**config.mk**
```make
export PLATFORM = ihp-sg13g2
export DESIGN_NAME = calc_run_sequencer
export DESIGN_NICKNAME = d
export VERILOG_FILES = /design/src/rtl/calc_run_sequencer_pkg.sv /design/src/rtl/calc_run_sequencer_btn_debounce.sv /design/src/rtl/calc_run_sequencer.sv
export SDC_FILE = /design/constraint.sdc
export NUM_CORES = 1
export LEC_CHECK = 0
export ABC_CLOCK_PERIOD_IN_PS = 1400
export BUFFER_PORTS_ARGS = -buffer_cell sg13g2_buf_2
export CORE_MARGIN = 22
export CORE_UTILIZATION = 39
export CTS_BUF_LIST = sg13g2_buf_16
export CTS_CLUSTER_DIAMETER = 40
export DETAILED_ROUTE_END_ITERATION = 6
export HOLD_SLACK_MARGIN = 0.12
export PLACE_DENSITY_LB_ADDON = 0.2
export RECOVER_POWER = 25
export SETUP_SLACK_MARGIN = 0.5
export SYNTH_ARGS = -nofsm -noshare
export SYNTH_HDL_FRONTEND = slang
export SYNTH_SLANG_ARGS = --single-unit
```
**constraint.sdc**
```tcl
create_clock -name clock -period 1.4 [get_ports clock]
set_clock_uncertainty 0.05 [all_clocks]
set_input_delay 0.21 -clock clock [delete_from_list [all_inputs] [get_ports clock]]
set_output_delay 0.21 -clock clock [all_outputs]
set_load 0.03 [all_outputs]
```
**src/rtl/calc_run_sequencer_pkg.sv**
```systemverilog
// Shared definitions for the calculation run sequencer.
//   - run_state_t : FSM state encoding (IDLE=0, LOAD=1, RUN=2, DONE=3, ERR=4)
//   - *_DEF       : default parameter values for the sequencer
//   - VALUE_W     : operand / result magnitude width
//   - tick_width(): width of the saturating LOAD/RUN tick counter
package calc_run_sequencer_pkg;

  localparam int VALUE_W           = 30;
  localparam int CPU_DIV_DEF       = 4;
  localparam int RST_TICKS_DEF     = 4;
  localparam int TIMEOUT_TICKS_DEF = 4096;
  localparam int DEB_CYC_DEF       = 16;

  typedef enum logic [2:0] {
    ST_IDLE = 3'd0,
    ST_LOAD = 3'd1,
    ST_RUN  = 3'd2,
    ST_DONE = 3'd3,
    ST_ERR  = 3'd4
  } run_state_t;

  // Enough bits to hold the larger of the two tick limits.
  function automatic int tick_width(input int rst_ticks, input int timeout_ticks);
    int top_val;
    top_val = (rst_ticks > timeout_ticks) ? rst_ticks : timeout_ticks;
    return (top_val < 1) ? 1 : $clog2(top_val + 1);
  endfunction

endpackage

```
**src/rtl/calc_run_sequencer_btn_debounce.sv**
```systemverilog
// Push-button conditioner: 2-flop synchronizer, stability counter and
// rising-edge pulse on the debounced level.
// Ports:
//   clk         in   system clock
//   rst_n       in   asynchronous active-low reset
//   btn_async   in   raw button, asynchronous to clk
//   press_pulse out  1-cycle pulse when the debounced level rises
module btn_debounce #(
  parameter int DEB_CYC = 16
) (
  input  logic clk,
  input  logic rst_n,
  input  logic btn_async,
  output logic press_pulse
);

  localparam int CNT_W = $clog2(DEB_CYC + 1);
  localparam logic [CNT_W-1:0] CNT_MAX = CNT_W'(DEB_CYC);

  logic             sync1_reg;
  logic             sync2_reg;
  logic [CNT_W-1:0] cnt_reg;
  logic [CNT_W-1:0] cnt_next;
  logic             level_reg;
  logic             level_next;
  logic             level_dly_reg;

  // Count consecutive high samples; the counter parks at DEB_CYC so a long
  // hold never wraps back and re-fires the edge detector.
  always_comb begin
    cnt_next   = cnt_reg;
    level_next = level_reg;
    if (!sync2_reg) begin
      cnt_next   = '0;
      level_next = 1'b0;
    end else if (cnt_reg != CNT_MAX) begin
      cnt_next = cnt_reg + 1'b1;
      if (cnt_reg == CNT_MAX - 1'b1) begin
        level_next = 1'b1;
      end
    end
  end

  always_ff @(posedge clk or negedge rst_n) begin
    if (!rst_n) begin
      sync1_reg     <= 1'b0;
      sync2_reg     <= 1'b0;
      cnt_reg       <= '0;
      level_reg     <= 1'b0;
      level_dly_reg <= 1'b0;
    end else begin
      sync1_reg     <= btn_async;
      sync2_reg     <= sync1_reg;
      cnt_reg       <= cnt_next;
      level_reg     <= level_next;
      level_dly_reg <= level_reg;
    end
  end

  assign press_pulse = level_reg & ~level_dly_reg;

endmodule

```
**src/rtl/calc_run_sequencer.sv**
```systemverilog
// Sequences one calculation run of the embedded CPU: captures the operand,
// holds the CPU in reset for RST_TICKS CPU ticks, runs it until it reports
// done or TIMEOUT_TICKS ticks elapse, then latches the result.
// Ports:
//   clock        in   system clock
//   rst          in   asynchronous active-low reset
//   go_btn       in   raw start button (asynchronous)
//   sign_in      in   operand sign from the input path
//   value_in     in   operand magnitude
//   cpu_done     in   CPU result-ready flag
//   cpu_sign     in   CPU result sign
//   cpu_value    in   CPU result magnitude
//   cpu_rst      out  active-high CPU reset
//   cpu_ce       out  CPU clock enable, 1-cycle pulse every CPU_DIV clocks
//   op_sign      out  captured operand sign
//   op_value     out  captured operand magnitude
//   res_sign     out  latched result sign
//   res_value    out  latched result magnitude
//   res_valid    out  result valid (sticky until next accepted go)
//   busy         out  run in progress
//   timeout_err  out  last run aborted (sticky until next accepted go)
module calc_run_sequencer
  import calc_run_sequencer_pkg::*;
#(
  parameter int CPU_DIV       = CPU_DIV_DEF,
  parameter int RST_TICKS     = RST_TICKS_DEF,
  parameter int TIMEOUT_TICKS = TIMEOUT_TICKS_DEF,
  parameter int DEB_CYC       = DEB_CYC_DEF
) (
  input  logic               clock,
  input  logic               rst,
  input  logic               go_btn,
  input  logic               sign_in,
  input  logic [VALUE_W-1:0] value_in,
  input  logic               cpu_done,
  input  logic               cpu_sign,
  input  logic [VALUE_W-1:0] cpu_value,
  output logic               cpu_rst,
  output logic               cpu_ce,
  output logic               op_sign,
  output logic [VALUE_W-1:0] op_value,
  output logic               res_sign,
  output logic [VALUE_W-1:0] res_value,
  output logic               res_valid,
  output logic               busy,
  output logic               timeout_err
);

  localparam int DIV_W  = $clog2(CPU_DIV);
  localparam int TICK_W = tick_width(RST_TICKS, TIMEOUT_TICKS);

  localparam logic [DIV_W-1:0]  DIV_LAST    = DIV_W'(CPU_DIV - 1);
  localparam logic [TICK_W-1:0] TICK_SAT    = '1;
  localparam logic [TICK_W-1:0] RST_LIM     = TICK_W'(RST_TICKS);
  localparam logic [TICK_W-1:0] TIMEOUT_LIM = TICK_W'(TIMEOUT_TICKS);

  logic               go;
  logic [DIV_W-1:0]   div_cnt_reg;
  run_state_t         state_reg;
  run_state_t         state_next;
  logic [TICK_W-1:0]  tick_reg;
  logic [TICK_W-1:0]  tick_next;
  logic [TICK_W-1:0]  tick_inc;
  logic               capture_op;
  logic               latch_res;
  logic               set_err;

  logic               op_sign_reg;
  logic [VALUE_W-1:0] op_value_reg;
  logic               res_sign_reg;
  logic [VALUE_W-1:0] res_value_reg;
  logic               res_valid_reg;
  logic               timeout_err_reg;

  btn_debounce #(
    .DEB_CYC (DEB_CYC)
  ) u_go_debounce (
    .clk         (clock),
    .rst_n       (rst),
    .btn_async   (go_btn),
    .press_pulse (go)
  );

  // Free-running CPU clock-enable divider; it never stops so the CPU tick
  // phase is independent of the FSM.
  always_ff @(posedge clock or negedge rst) begin
    if (!rst) begin
      div_cnt_reg <= '0;
    end else if (div_cnt_reg == DIV_LAST) begin
      div_cnt_reg <= '0;
    end else begin
      div_cnt_reg <= div_cnt_reg + 1'b1;
    end
  end

  assign cpu_ce = (div_cnt_reg == DIV_LAST);

  // Saturating increment: the tick counter never wraps.
  assign tick_inc = (tick_reg == TICK_SAT) ? tick_reg : tick_reg + 1'b1;

  always_comb begin
    state_next = state_reg;
    tick_next  = tick_reg;
    capture_op = 1'b0;
    latch_res  = 1'b0;
    set_err    = 1'b0;
    case (state_reg)
      ST_IDLE: begin
        if (go) begin
          capture_op = 1'b1;
          tick_next  = '0;
          state_next = ST_LOAD;
        end
      end
      ST_LOAD: begin
        // Leave on the edge of the RST_TICKS-th tick so the CPU sees reset
        // on exactly RST_TICKS enabled edges.
        if (cpu_ce) begin
          if (tick_inc >= RST_LIM) begin
            tick_next  = '0;
            state_next = ST_RUN;
          end else begin
            tick_next = tick_inc;
          end
        end
      end
      ST_RUN: begin
        // Done is checked before the timeout so a result on the final
        // allowed tick is still accepted.
        if (cpu_ce) begin
          if (cpu_done) begin
            state_next = ST_DONE;
          end else begin
            tick_next = tick_inc;
            if (tick_inc >= TIMEOUT_LIM) begin
              state_next = ST_ERR;
            end
          end
        end
      end
      ST_DONE: begin
        latch_res  = 1'b1;
        state_next = ST_IDLE;
      end
      ST_ERR: begin
        set_err    = 1'b1;
        state_next = ST_IDLE;
      end
      default: begin
        state_next = ST_IDLE;
      end
    endcase
  end

  always_ff @(posedge clock or negedge rst) begin
    if (!rst) begin
      state_reg <= ST_IDLE;
      tick_reg  <= '0;
    end else begin
      state_reg <= state_next;
      tick_reg  <= tick_next;
    end
  end

  always_ff @(posedge clock or negedge rst) begin
    if (!rst) begin
      op_sign_reg     <= 1'b0;
      op_value_reg    <= '0;
      res_sign_reg    <= 1'b0;
      res_value_reg   <= '0;
      res_valid_reg   <= 1'b0;
      timeout_err_reg <= 1'b0;
    end else begin
      if (capture_op) begin
        op_sign_reg     <= sign_in;
        op_value_reg    <= value_in;
        res_valid_reg   <= 1'b0;
        timeout_err_reg <= 1'b0;
      end
      if (latch_res) begin
        res_sign_reg  <= cpu_sign;
        res_value_reg <= cpu_value;
        res_valid_reg <= 1'b1;
      end
      if (set_err) begin
        timeout_err_reg <= 1'b1;
      end
    end
  end

  // The CPU is held in reset everywhere except RUN, which also covers the
  // asynchronous reset case since the state register clears to IDLE.
  assign cpu_rst     = (state_reg != ST_RUN);
  assign busy        = (state_reg != ST_IDLE);
  assign op_sign     = op_sign_reg;
  assign op_value    = op_value_reg;
  assign res_sign    = res_sign_reg;
  assign res_value   = res_value_reg;
  assign res_valid   = res_valid_reg;
  assign timeout_err = timeout_err_reg;

endmodule

```
==> results of run 1 <==
==> through the flow <==
stage | total power (W) | cells
final | 0.00885 | 520
after global routing | 0.00914 | 520
after CTS | 0.00882 | 508
after detailed placement | 0.00609 | 457
after global placement | 0.00609 | 457
after floorplan | 0.00541 | 297
==> what timing repair did <==
item / 4_1_cts / 5_1_grt
hold buffers: 1 / 0
pin swaps: 13 / 8
setup endpoints to repair: 82 / 82
endpoints found under the hold margin: 1 / 0
resized for setup: 43 / 39
setup buffers: 18 / 12
==> area by class of cell <==
type | count | area [um^2]
Clock buffer | 17 | 771
Clock inverter | 15 | 81.6
Fill cell | 914 | 7560
Inverter | 12 | 74.4
Multi-Input combinational cell | 179 | 2400
Sequential cell | 91 | 4480
Timing Repair Buffer | 206 | 2280
==> cell families (layout without fill, tap and decap cells) <==
| group | count (synthesis) | in the layout | share of synthesized area (%) |
|---|---|---|---|
| multiplexers | 63 | 63 | 16.4 |
| AND/OR/NAND/NOR | 67 | 67 | 9.33 |
| XOR/XNOR | 5 | 5 | 1.04 |
| AO/OA/AOI/OAI | 44 | 44 | 6.55 |
| flip-flops | 91 | 91 | 63.9 |
| buffers and inverters | 27 | 250 | 2.86 |
==> cells in the final DEF, fill, tap and decap left out, drive strengths merged <==
| cell | count |
|---|---|
| o21ai | 12 |
| xor2 | 3 |
| inv | 27 |
| buf | 222 |
| a21o | 11 |
| nand4 | 7 |
| nor3 | 1 |
| xnor2 | 2 |
| nor4 | 4 |
| nor2b | 2 |
| nand3b | 1 |
| or2 | 1 |
| nor2 | 8 |
| and3 | 6 |
| and2 | 6 |
| nand3 | 6 |
| dfrbpq | 91 |
| nand2b | 10 |
| or4 | 1 |
| nand2 | 10 |
| mux2 | 63 |
| a22oi | 4 |
| a21oi | 15 |
| and4 | 4 |
| a221oi | 2 |
| dlygate4sd3 | 1 |
==> metal layers <==
layer | track usage, % | up-vias | share of wire [%]
Metal2 | 15.8 | 1332 | 55
Metal3 | 9.79 | 36 | 44
Metal4 | 0 | 0 | 1.5
Metal1 | - | 1561 | -
Metal5 | 0 | - | 0
==> power by group through the flow <==
| stage | clock (W) | combinational [W] | sequential [W] |
|---|---|---|---|
| global route | 0.00271 | 0.00195 | 0.00449 |
| global placement | 0 | 0.00163 | 0.00446 |
| detailed placement | 0 | 0.00163 | 0.00446 |
| finish | 0.00258 | 0.00184 | 0.00443 |
| CTS | 0.00262 | 0.00175 | 0.00444 |
| floorplan | 0 | 0.000534 | 0.00487 |
==> worst max-delay path, cell delays in order (launching register included) <==
cell and delay (ps):
dfrbpq_2 200, and4_1 180, nand4_1 110, buf_2 120, a221oi_1 200, buf_1 120
a21o_1 100
==> final timing paths <==
| kind | start | end | slack [ps] |
|---|---|---|---|
| setup / recovery | tick_reg[2]$_DFFE_PN0P_ | state_reg[0]$_DFFE_PN0P_ | 210 |
| hold / removal | cpu_value[9] | res_value[9]$_DFFE_PN0P_ | 140 |
| setup reg to reg | tick_reg[2]$_DFFE_PN0P_ | state_reg[0]$_DFFE_PN0P_ | 210 |
| hold reg to reg | u_go_debounce.sync1_reg$_DFF_PN0_ | u_go_debounce.sync2_reg$_DFF_PN0_ | 140 |
| max in group asynchronous | rst | res_value[7]$_DFFE_PN0P_ | 550 |
| min in group asynchronous | rst | op_value[7]$_DFFE_PN0P_ | 260 |
==> impl_summary.txt, run 1 <==
----------------------------------------------------
[CTS]
  Worst-Skew Late Latency ... 210 ps
  Num CTS Buffers ... 17
  Buffer cell driving the clock tree root ... buf_16
  Max H-tree Level ... 4
  Clock tree from TritonCTS ... built
  Clock tree sinks ... 91
  Max clock buf depth ... 2
  Reg clk slew, reported paths ... 30 ps

[Hold path]
  Worst hold path stage count ... 2
  Hold crit path type ... in2reg

[Floorplan]
  Die area ... 31,600 um^2
  I/O pins ... 133
  TAP cells ... 0
  Die outline height ... 178 um
  Row cnt ... 35
  Floorplan Core Area ... 17,700 um^2
  X dimension of the die ... 178 um
  Starting density of the core ... 39.5%

[Drt]
  Routed wire length on Metal3 ... 6550 um
  Count of TritonRoute iterations in the first routing pass ... 4
  Final routed DRC violation total ... 0
  Average detailed-routed wire length per instance ... 28.7 um
  Metal2 layer wirelength in the final routing ... 8140 um
  Via-to-Cell Ratio ... 5.63
  Antenna-violating nets left ... 0
  Vias post-DR ... 2,929
  DRC marker count from the first detailed-route iteration ... 125
  Total wirelength of the detailed-routed design ... 14,900 um
  Detailed-routed wire length on Metal4 ... 217 um

[Timing]
  Final critical delay including setup and external delays ... 1190 ps
  Number of endpoints failing setup at the final stage ... 0
  Number of pins with negative max-slew slack in the final report ... 0
  Max-Slew Margin vs Limit ... 89.8%
  Fmax ... 843 MHz
  Number of max-fanout violations in the final report ... 1
  Final Hold Vio Count ... 0
  Transition at the pin with the smallest max-transition slack ... 255 ps
  RSZ-0062 raised after global routing ... true
  Period utilisation layout ... 84.8%
  Worst slack on hold paths ... 140 ps
  Setup TNS ... 0 ps
  Final worst-path setup slack ... 213 ps

[Logic synthesis]
  Yosys synthesis warning count ... 1
  Instance count of the mapped netlist ... 297
  Most common cell in the synthesized netlist ... dfrbpq_1
  Mean instance size in the synthesized netlist ... 23.5 um^2
  Biggest area consumer among synthesized cells ... dfrbpq_1
  Share of the synthesized area in the top cell type ... 63.9%
  Number of library cell types mapped by synthesis ... 29
  Leading cell types by count after synthesis ... dfrbpq_1, mux2_1, a21oi_1
  #FFs+latches synth ... 91
  Netlist area before placement ... 6980 um^2
  Synth Net Count ... 363
  Top_reg_cell synth ... dfrbpq_1
  Proportion of synthesized chip area in sequential cells ... 63.9%
  Leading post-synthesis cells by cell area ... dfrbpq_1, mux2_1, a21o_1, a21oi_1, o21ai_1

[Finish]
  Final instance area ... 10,100 um^2
  Area growth from synthesis to layout ... 44.6%
  ANT cells ... 0
  Fin util ... 57.2%
  Layout Nets ... 573
  Share of final-layout standard cells stronger than drive strength 1 ... 41.7%

[Placed design]
  Port bufs ... 132
  HPWL after DPL ... 11,500 um
  Pre-CTS setup slack ... 111 ps
  Instance area at placement ... 8440 um^2
  Global placer's final weighted congestion ... 0.559

[Global route]
  Total global-route track usage ... 6.22%
  Pin count of the biggest net entering global routing ... 17
  Initial antenna violation count ... 0
  Number of global-route vias before repair ... 3,171
  Global-route wire length before repair ... 21,800 um
  Global route overflow ... 0

[Worst setup path]
  Number of cells on the worst reg-to-reg path ... 6
  Data arrival time of the worst path ... 1230 ps
  Class of the most critical setup path ... reg2reg
  Worst setup SP type ... register
  Worst Path Required ... 1440 ps
  CP Capture Type ... register
  Worst-path fanout max ... 4

[Power and ir drop]
  Leakage power summed over all cells ... 565 nW
  Switching Fraction ... 22.2%
  Net switching component of the power ... 0.00196 W
  Internal power contribution ... 0.00688 W
  Power share of the sequential group ... 50.1%
  Portion of total power attributed to the clock network ... 29.2%
  Worst ir drop on vdd ... 25.7 mV
  Ratio of total power to cell area ... 876 nW/um^2
  Portion of total power attributed to combinational logic ... 20.8%

[Run]
  Max cap viols ... 0

[Status]
  Violated checks ... fanout limit
  Outcome ... finished, violations left

----------------------------------------------------
Note: power is estimated with default switching activity, not from simulation.
==> run 2: changes to the inputs <==
--- a/config.mk
+++ b/config.mk
@@ -5,7 +5,7 @@
 export SDC_FILE = /design/constraint.sdc
 export NUM_CORES = 1
 export LEC_CHECK = 0
-export ABC_CLOCK_PERIOD_IN_PS = 1400
+export ABC_CLOCK_PERIOD_IN_PS = 1000
 export BUFFER_PORTS_ARGS = -buffer_cell sg13g2_buf_2
 export CORE_MARGIN = 22
 export CORE_UTILIZATION = 39
==> constraint.sdc (replaced) <==
create_clock -name clock -period 1 [get_ports clock]
set_clock_uncertainty 0.05 [all_clocks]
set_input_delay 0.15 -clock clock [delete_from_list [all_inputs] [get_ports clock]]
set_output_delay 0.15 -clock clock [all_outputs]
set_load 0.03 [all_outputs]
==> impl_summary.txt, run 2 (synthesis gave the netlist of run 1 again) <==
----------------------------------------------------
[Placed design]
  Number of placed cells counting well taps ... 489 (+7.0%)
  HPWL after DPL ... 11,800 um (+3.1%)
  Instance area at placement ... 8900 um^2 (+5.5%)
  Port bufs ... 132 (unchanged)
  Global placer's final weighted congestion ... 0.576 (+3.0%)

[Finish]
  Storage element area ... 4600 um^2 (+2.6%)
  Combined area of the multi-input logic cells ... 2440 um^2 (+1.7%)
  Share of final-layout standard cells stronger than drive strength 1 ... 49.5% (+7.8 points)
  Layout Cells excl Fill ... 610 (+17%)
  Layout Nets ... 663 (+16%)
  ANT cells ... 0 (unchanged)
  Final instance area ... 12,000 um^2 (+19%)
  Highest-count cells in the layout ignoring fill and taps ... buf_1, buf_8, dfrbpq_2
  Most frequent standard cell in the layout excluding fill and tap cells ... buf_1
  Layout filler cell count ... 747 (-18%)
  Area growth from synthesis to layout ... 72.5%

[Worst setup path]
  Worst-path fanout max ... 3 (-1)
  Buffers and inverters on the worst path ... 1 (-1)
  Delay of the slowest cell on the worst path ... 210 ps (about the same)
  Largest delay contributor family on the critical path ... simple AND/OR/NAND/NOR gates
  Class of the most critical setup path ... reg2reg
  Data arrival time of the worst path ... 1250 ps (+20 ps)
  Worst Path Required ... 1040 ps (-400 ps)
  Slowest stage cell, crit path ... or4_1
  Worst setup SP type ... register
  Critical path cell sequence ... buf_1, or4_1, nor4_2, nand4_1, a221oi_1, mux2_1
  CP Capture Type ... register

[Timing]
  Final critical delay including setup and external delays ... 1210 ps (+21.6 ps)
  Fmax ... 828 MHz (-1.8%)
  Number of endpoints failing setup at the final stage ... 46 (+46)
  Max-Slew Margin vs Limit ... 90.5% (+0.66 points)
  Worst slack on hold paths ... -23.8 ps (-163 ps)
  Transition at the pin with the smallest max-transition slack ... 239 ps (-16.6 ps)
  RSZ-0062 raised after global routing ... true
  Setup TNS ... -2560 ps (-2560 ps)
  Number of pins with negative max-slew slack in the final report ... 0 (unchanged)
  Final worst-path setup slack ... -208 ps (-422 ps)
  Final Hold Vio Count ... 1 (+1)
  Number of max-fanout violations in the final report ... 1 (unchanged)
  Period utilisation layout ... 121% (+36 points)

[Status]
  Outcome ... finished, violations left
  Violated checks ... hold timing, fanout limit, setup timing

[Run]
  Max cap viols ... 0 (unchanged)

[Power and ir drop]
  Design Power ... 0.0143 W (+61%)
  Worst ir drop on vdd ... 11.5 mV (-55%)
  Ratio of total power to cell area ... 1190 nW/um^2 (+35%)
  Leakage power summed over all cells ... 497 nW (-12%)
  Switching Fraction ... 22.7% (+0.47 points)
  Net switching component of the power ... 0.00324 W (+65%)
  Power share of the sequential group ... 45.4% (-4.7 points)
  Portion of total power attributed to combinational logic ... 28.8% (+8.0 points)
  Portion of total power attributed to the clock network ... 25.9% (-3.3 points)
  Internal power contribution ... 0.0110 W (+60%)

[Floorplan]
  Floorplan Core Area ... 17,700 um^2 (unchanged)
  Die area ... 31,600 um^2 (unchanged)
  I/O pins ... 133 (unchanged)
  TAP cells ... 0 (unchanged)
  Starting density of the core ... 39.5% (unchanged)
  Die outline height ... 178 um (unchanged)
  Row cnt ... 35 (unchanged)
  X dimension of the die ... 178 um (unchanged)

[CTS]
  Reg clk slew, reported paths ... 30 ps (about the same)
  Buffer cell driving the clock tree root ... buf_16
  Max H-tree Level ... 4 (unchanged)
  Worst-Skew Late Latency ... 210 ps (about the same)
  Clock tree from TritonCTS ... built
  Clock tree sinks ... 91 (unchanged)
  Max clock buf depth ... 2 (unchanged)
  Num CTS Buffers ... 17 (unchanged)

[Global route]
  Pin count of the biggest net entering global routing ... 17 (unchanged)
  Number of global-route vias before repair ... 3,507 (+11%)
  Initial antenna violation count ... 0 (unchanged)
  Total global-route track usage ... 7.39% (+1.2 points)
  Global route overflow ... 0 (unchanged)
  Global-route wire length before repair ... 25,800 um (+18%)

[Drt]
  DRC marker count from the first detailed-route iteration ... 137 (+9.6%)
  Total wirelength of the detailed-routed design ... 18,200 um (+22%)
  Detailed-routed wire length on Metal4 ... 231 um (+6.5%)
  Vias post-DR ... 3,388 (+16%)
  Average detailed-routed wire length per instance ... 29.8 um (+4.0%)
  Highest metal layer with signal wires ... Metal4
  Count of TritonRoute iterations in the first routing pass ... 4 (unchanged)
  Final routed DRC violation total ... 0 (unchanged)
  Routed wire length on Metal3 ... 7280 um (+11%)
  Via-to-Cell Ratio ... 5.55 (-1.4%)
  Antenna-violating nets left ... 0 (unchanged)
  Metal2 layer wirelength in the final routing ... 10,700 um (+31%)

[Hold path]
  Hold crit path type ... in2reg

----------------------------------------------------
[run 2: cell types whose count changed in the layout (fill, tap and decap cells not counted), moves of 3 or more]
| cell | change |
|---|---|
| buf_16 | +3 |
| buf_1 | +78 |
| a21oi_2 | +7 |
| buf_8 | +68 |
| dfrbpq_2 | +64 |
| dfrbpq_1 | -64 |
| buf_4 | +4 |
| buf_2 | -62 |
| a21oi_1 | -7 |
[run 2: power groups by stage]
stage,Sequential [W],Combinational [W],Clock (W)
after floorplan,0.00684,0.000807,0
after CTS,0.00646,0.00384,0.00371
after global placement,0.00620,0.00248,0
after detailed placement,0.00623,0.00248,0
final,0.00648,0.00411,0.00369
after global routing,0.00653,0.00435,0.00388
[run 2: path summary, 6_finish.rpt]
| path | startpoint | to | slack [ps] | cells past startpoint |
|---|---|---|---|---|
| max | tick_reg[2]$_DFFE_PN0P_ | tick_reg[0]$_DFFE_PN0P_ | -210 | 6 |
| min | go_btn | u_go_debounce.sync1_reg$_DFF_PN0_ | -20 | 1 |
| max reg2reg | tick_reg[2]$_DFFE_PN0P_ | tick_reg[0]$_DFFE_PN0P_ | -210 | 6 |
| min reg2reg | u_go_debounce.sync1_reg$_DFF_PN0_ | u_go_debounce.sync2_reg$_DFF_PN0_ | 150 | 0 |
| max in group asynchronous | rst | res_value[22]$_DFFE_PN0P_ | 160 | 3 |
| min in group asynchronous | rst | div_cnt_reg[1]$_DFF_PN0_ | 190 | 1 |
[run 2: routing by layer]
metal,up-vias,track usage (%)
Metal3,54,10.8
Metal4,0,0
Metal5,-,0
Metal1,1745,-
Metal2,1589,19.8
[run 2: layout make-up]
class	instances	share of cell area, %
repair buffers	296	33.8
inverters	12	0.663
multi-input cells	179	20.3
clock buffers	17	6.40
clock inverters	15	0.678
flip-flops and latches	91	38.2
[run 2: what timing repair did]
item / in CTS / in global routing
pin swaps: 20 / 24
resized for setup: 246 / 25
setup endpoints to repair: 194 / 154
hold endpoints to repair: 64 / 64
setup buffers: 50 / 39
[run 2: stage by stage]
stage	worst slack (ps)	utilization (%)
6_report	-208	68.2
5_1_grt	-251	68.2
4_1_cts	-153	66.1
3_5_place_dp	-213	50.4
3_3_place_gp	-176	50.4
2_1_floorplan	-232	-
==> run 3: changes to the inputs <==
--- a/config.mk
+++ b/config.mk
@@ -8,7 +8,7 @@
 export ABC_CLOCK_PERIOD_IN_PS = 1000
 export BUFFER_PORTS_ARGS = -buffer_cell sg13g2_buf_2
 export CORE_MARGIN = 22
-export CORE_UTILIZATION = 39
+export CORE_UTILIZATION = 35
 export CTS_BUF_LIST = sg13g2_buf_16
 export CTS_CLUSTER_DIAMETER = 40
 export DETAILED_ROUTE_END_ITERATION = 6
==> impl_summary.txt, run 3 (synthesis gave the netlist of run 1 again) <==
----------------------------------------------------
[Drt]
  Vias post-DR ... 3,321 (-2.0%)
  Count of TritonRoute iterations in the first routing pass ... 4 (unchanged)
  Antenna-violating nets left ... 0 (unchanged)
  Final routed DRC violation total ... 0 (unchanged)
  Via-to-Cell Ratio ... 5.46 (-1.7%)
  Total wirelength of the detailed-routed design ... 17,500 um (-3.5%)
  Average detailed-routed wire length per instance ... 28.9 um (-3.2%)
  DRC marker count from the first detailed-route iteration ... 172 (+26%)

[Worst setup path]
  Slowest stage cell, crit path ... dfrbpq_1
  Critical path cell sequence ... and3_1, nand4_1, buf_1, a221oi_1, nand2b_1, nand3_1
  Delay of the slowest cell on the worst path ... 210 ps (about the same)
  Data arrival time of the worst path ... 1200 ps (-50 ps)
  Number of cells on the worst reg-to-reg path ... 6 (unchanged)
  Worst-path fanout max ... 4 (+1)
  Worst setup SP type ... register
  Worst Path Required ... 1050 ps (about the same)
  Class of the most critical setup path ... reg2reg
  CP Capture Type ... register

[Hold path]
  Worst hold path stage count ... 2 (+1)
  Hold crit path type ... in2reg

[CTS]
  Worst-Skew Late Latency ... 220 ps (about the same)
  Clock tree from TritonCTS ... built
  Clock tree sinks ... 91 (unchanged)
  Buffer cell driving the clock tree root ... buf_16
  Num CTS Buffers ... 17 (unchanged)
  Reg clk slew, reported paths ... 30 ps (about the same)
  Max H-tree Level ... 4 (unchanged)
  Max clock buf depth ... 2 (unchanged)
  Hold-fix buffers at CTS ... 1

[Floorplan]
  I/O pins ... 133 (unchanged)
  X dimension of the die ... 185 um (+4.2%)
  Row cnt ... 37 (+5.7%)
  Starting density of the core ... 35.4% (-4.2 points)
  Die outline height ... 185 um (+4.2%)
  TAP cells ... 0 (unchanged)
  Die area ... 34,300 um^2 (+8.5%)
  Floorplan Core Area ... 19,700 um^2 (+12%)

[Global route]
  Number of global-route vias before repair ... 3,586 (+2.3%)
  Global-route wire length before repair ... 25,800 um (about the same)
  Pin count of the biggest net entering global routing ... 17 (unchanged)
  Total global-route track usage ... 6.73% (-0.66 points)
  Initial antenna violation count ... 0 (unchanged)
  Global route overflow ... 0 (unchanged)

[Finish]
  Layout Nets ... 661 (-0.30%)
  Layout Cells excl Fill ... 608 (-0.33%)
  Highest-count cells in the layout ignoring fill and taps ... buf_1, buf_8, buf_2
  Combined area of the multi-input logic cells ... 2440 um^2 (about the same)
  Final instance area ... 12,100 um^2 (+0.63%)
  Layout filler cell count ... 909 (+22%)
  Storage element area ... 4590 um^2 (-0.12%)
  Area growth from synthesis to layout ... 73.5%
  Share of final-layout standard cells stronger than drive strength 1 ... 50.3% (+0.82 points)
  Most frequent standard cell in the layout excluding fill and tap cells ... buf_1
  ANT cells ... 0 (unchanged)

[Placed design]
  Pre-CTS setup slack ... -154 ps (+58.9 ps)
  Global placer's final weighted congestion ... 0.550 (-4.5%)
  Instance area at placement ... 8900 um^2 (about the same)
  HPWL after DPL ... 11,900 um (+0.48%)
  Number of placed cells counting well taps ... 495 (+1.2%)
  Port bufs ... 132 (unchanged)

[Timing]
  Final critical delay including setup and external delays ... 1160 ps (-50.4 ps)
  Setup TNS ... -4550 ps (-1990 ps)
  Number of max-fanout violations in the final report ... 1 (unchanged)
  Max-Slew Margin vs Limit ... 90.0% (-0.51 points)
  Final worst-path setup slack ... -158 ps (+50.4 ps)
  Number of endpoints failing setup at the final stage ... 79 (+72%)
  RSZ-0062 raised after global routing ... true
  Transition at the pin with the smallest max-transition slack ... 252 ps (+12.9 ps)
  Period utilisation layout ... 116% (-5.0 points)
  Number of pins with negative max-slew slack in the final report ... 0 (unchanged)
  Fmax ... 864 MHz (+4.3%)
  Final Hold Vio Count ... 0 (-1)

[Status]
  Violated checks ... fanout limit, setup timing
  Outcome ... finished, violations left

[Power and ir drop]
  Design Power ... 0.0143 W (about the same)
  Leakage power summed over all cells ... 623 nW (+25%)
  Ratio of total power to cell area ... 1180 nW/um^2 (-0.56%)
  Worst ir drop on vdd ... 34.2 mV (+200%)

[Run]
  Max cap viols ... 0 (unchanged)

----------------------------------------------------
[run 3: cell types whose count changed in the layout (fill, tap and decap cells not counted), sizes merged]
cell,delta
buf,-3
dlygate4sd3,+1
[run 3: metal layers]
metal	GRT usage, %	routed length (um)	vias to the layer above
Metal1	-	-	1738
Metal3	9.85	7060	45
Metal2	18.1	10200	1538
Metal4	0	266	0
Metal5	0	0	-
[run 3: worst paths after layout]
path | from | to | slack, ps
max | tick_reg[7]$_DFFE_PN0P_ | state_reg[1]$_DFFE_PN0P_ | -160
min | cpu_value[23] | res_value[23]$_DFFE_PN0P_ | 70
max reg2reg | tick_reg[7]$_DFFE_PN0P_ | state_reg[1]$_DFFE_PN0P_ | -160
min reg2reg | u_go_debounce.sync1_reg$_DFF_PN0_ | u_go_debounce.sync2_reg$_DFF_PN0_ | 140
max in group asynchronous | rst | op_value[22]$_DFFE_PN0P_ | 140
min in group asynchronous | rst | tick_reg[8]$_DFFE_PN0P_ | 280
[run 3: layout make-up]
| cell class | instances | area share [%] |
|---|---|---|
| clock buffer | 17 | 6.36 |
| timing repair buffer | 294 | 34.2 |
| clock inverter | 15 | 0.674 |
| sequential | 91 | 37.9 |
| inverter | 12 | 0.704 |
| multi-input combinational | 179 | 20.1 |
[run 3: worst max-delay path, delay by kind of cell (launching register included)]
family	cells	cell delay, ps
DFF	1	210
buffers and inverters	1	110
AOI/OAI and AO/OA	1	210
and+or+nand+nor	4	480
[run 3: power by group]
group	switching (W)	internal (W)
logic	0.00161	0.00251
registers	0.000408	0.00608
clock network	0.00119	0.00250
total	0.00321	0.0111
[run 3: what timing repair did]
action | 4_1_cts | 5_1_grt
pin swaps | 24 | 14
resized for setup | 278 | 19
setup endpoints to repair | 207 | 177
hold endpoints to repair | 63 | 62
setup buffers | 59 | 21
cloned | 0 | 0
[run 3: stage by stage]
step,hold WS (ps),utilization [%]
finish,70.2,61.4
global route,11.6,61.4
CTS,46.2,60.3
detailed placement,134,45.1
global placement,137,45.1
floorplan,132,-
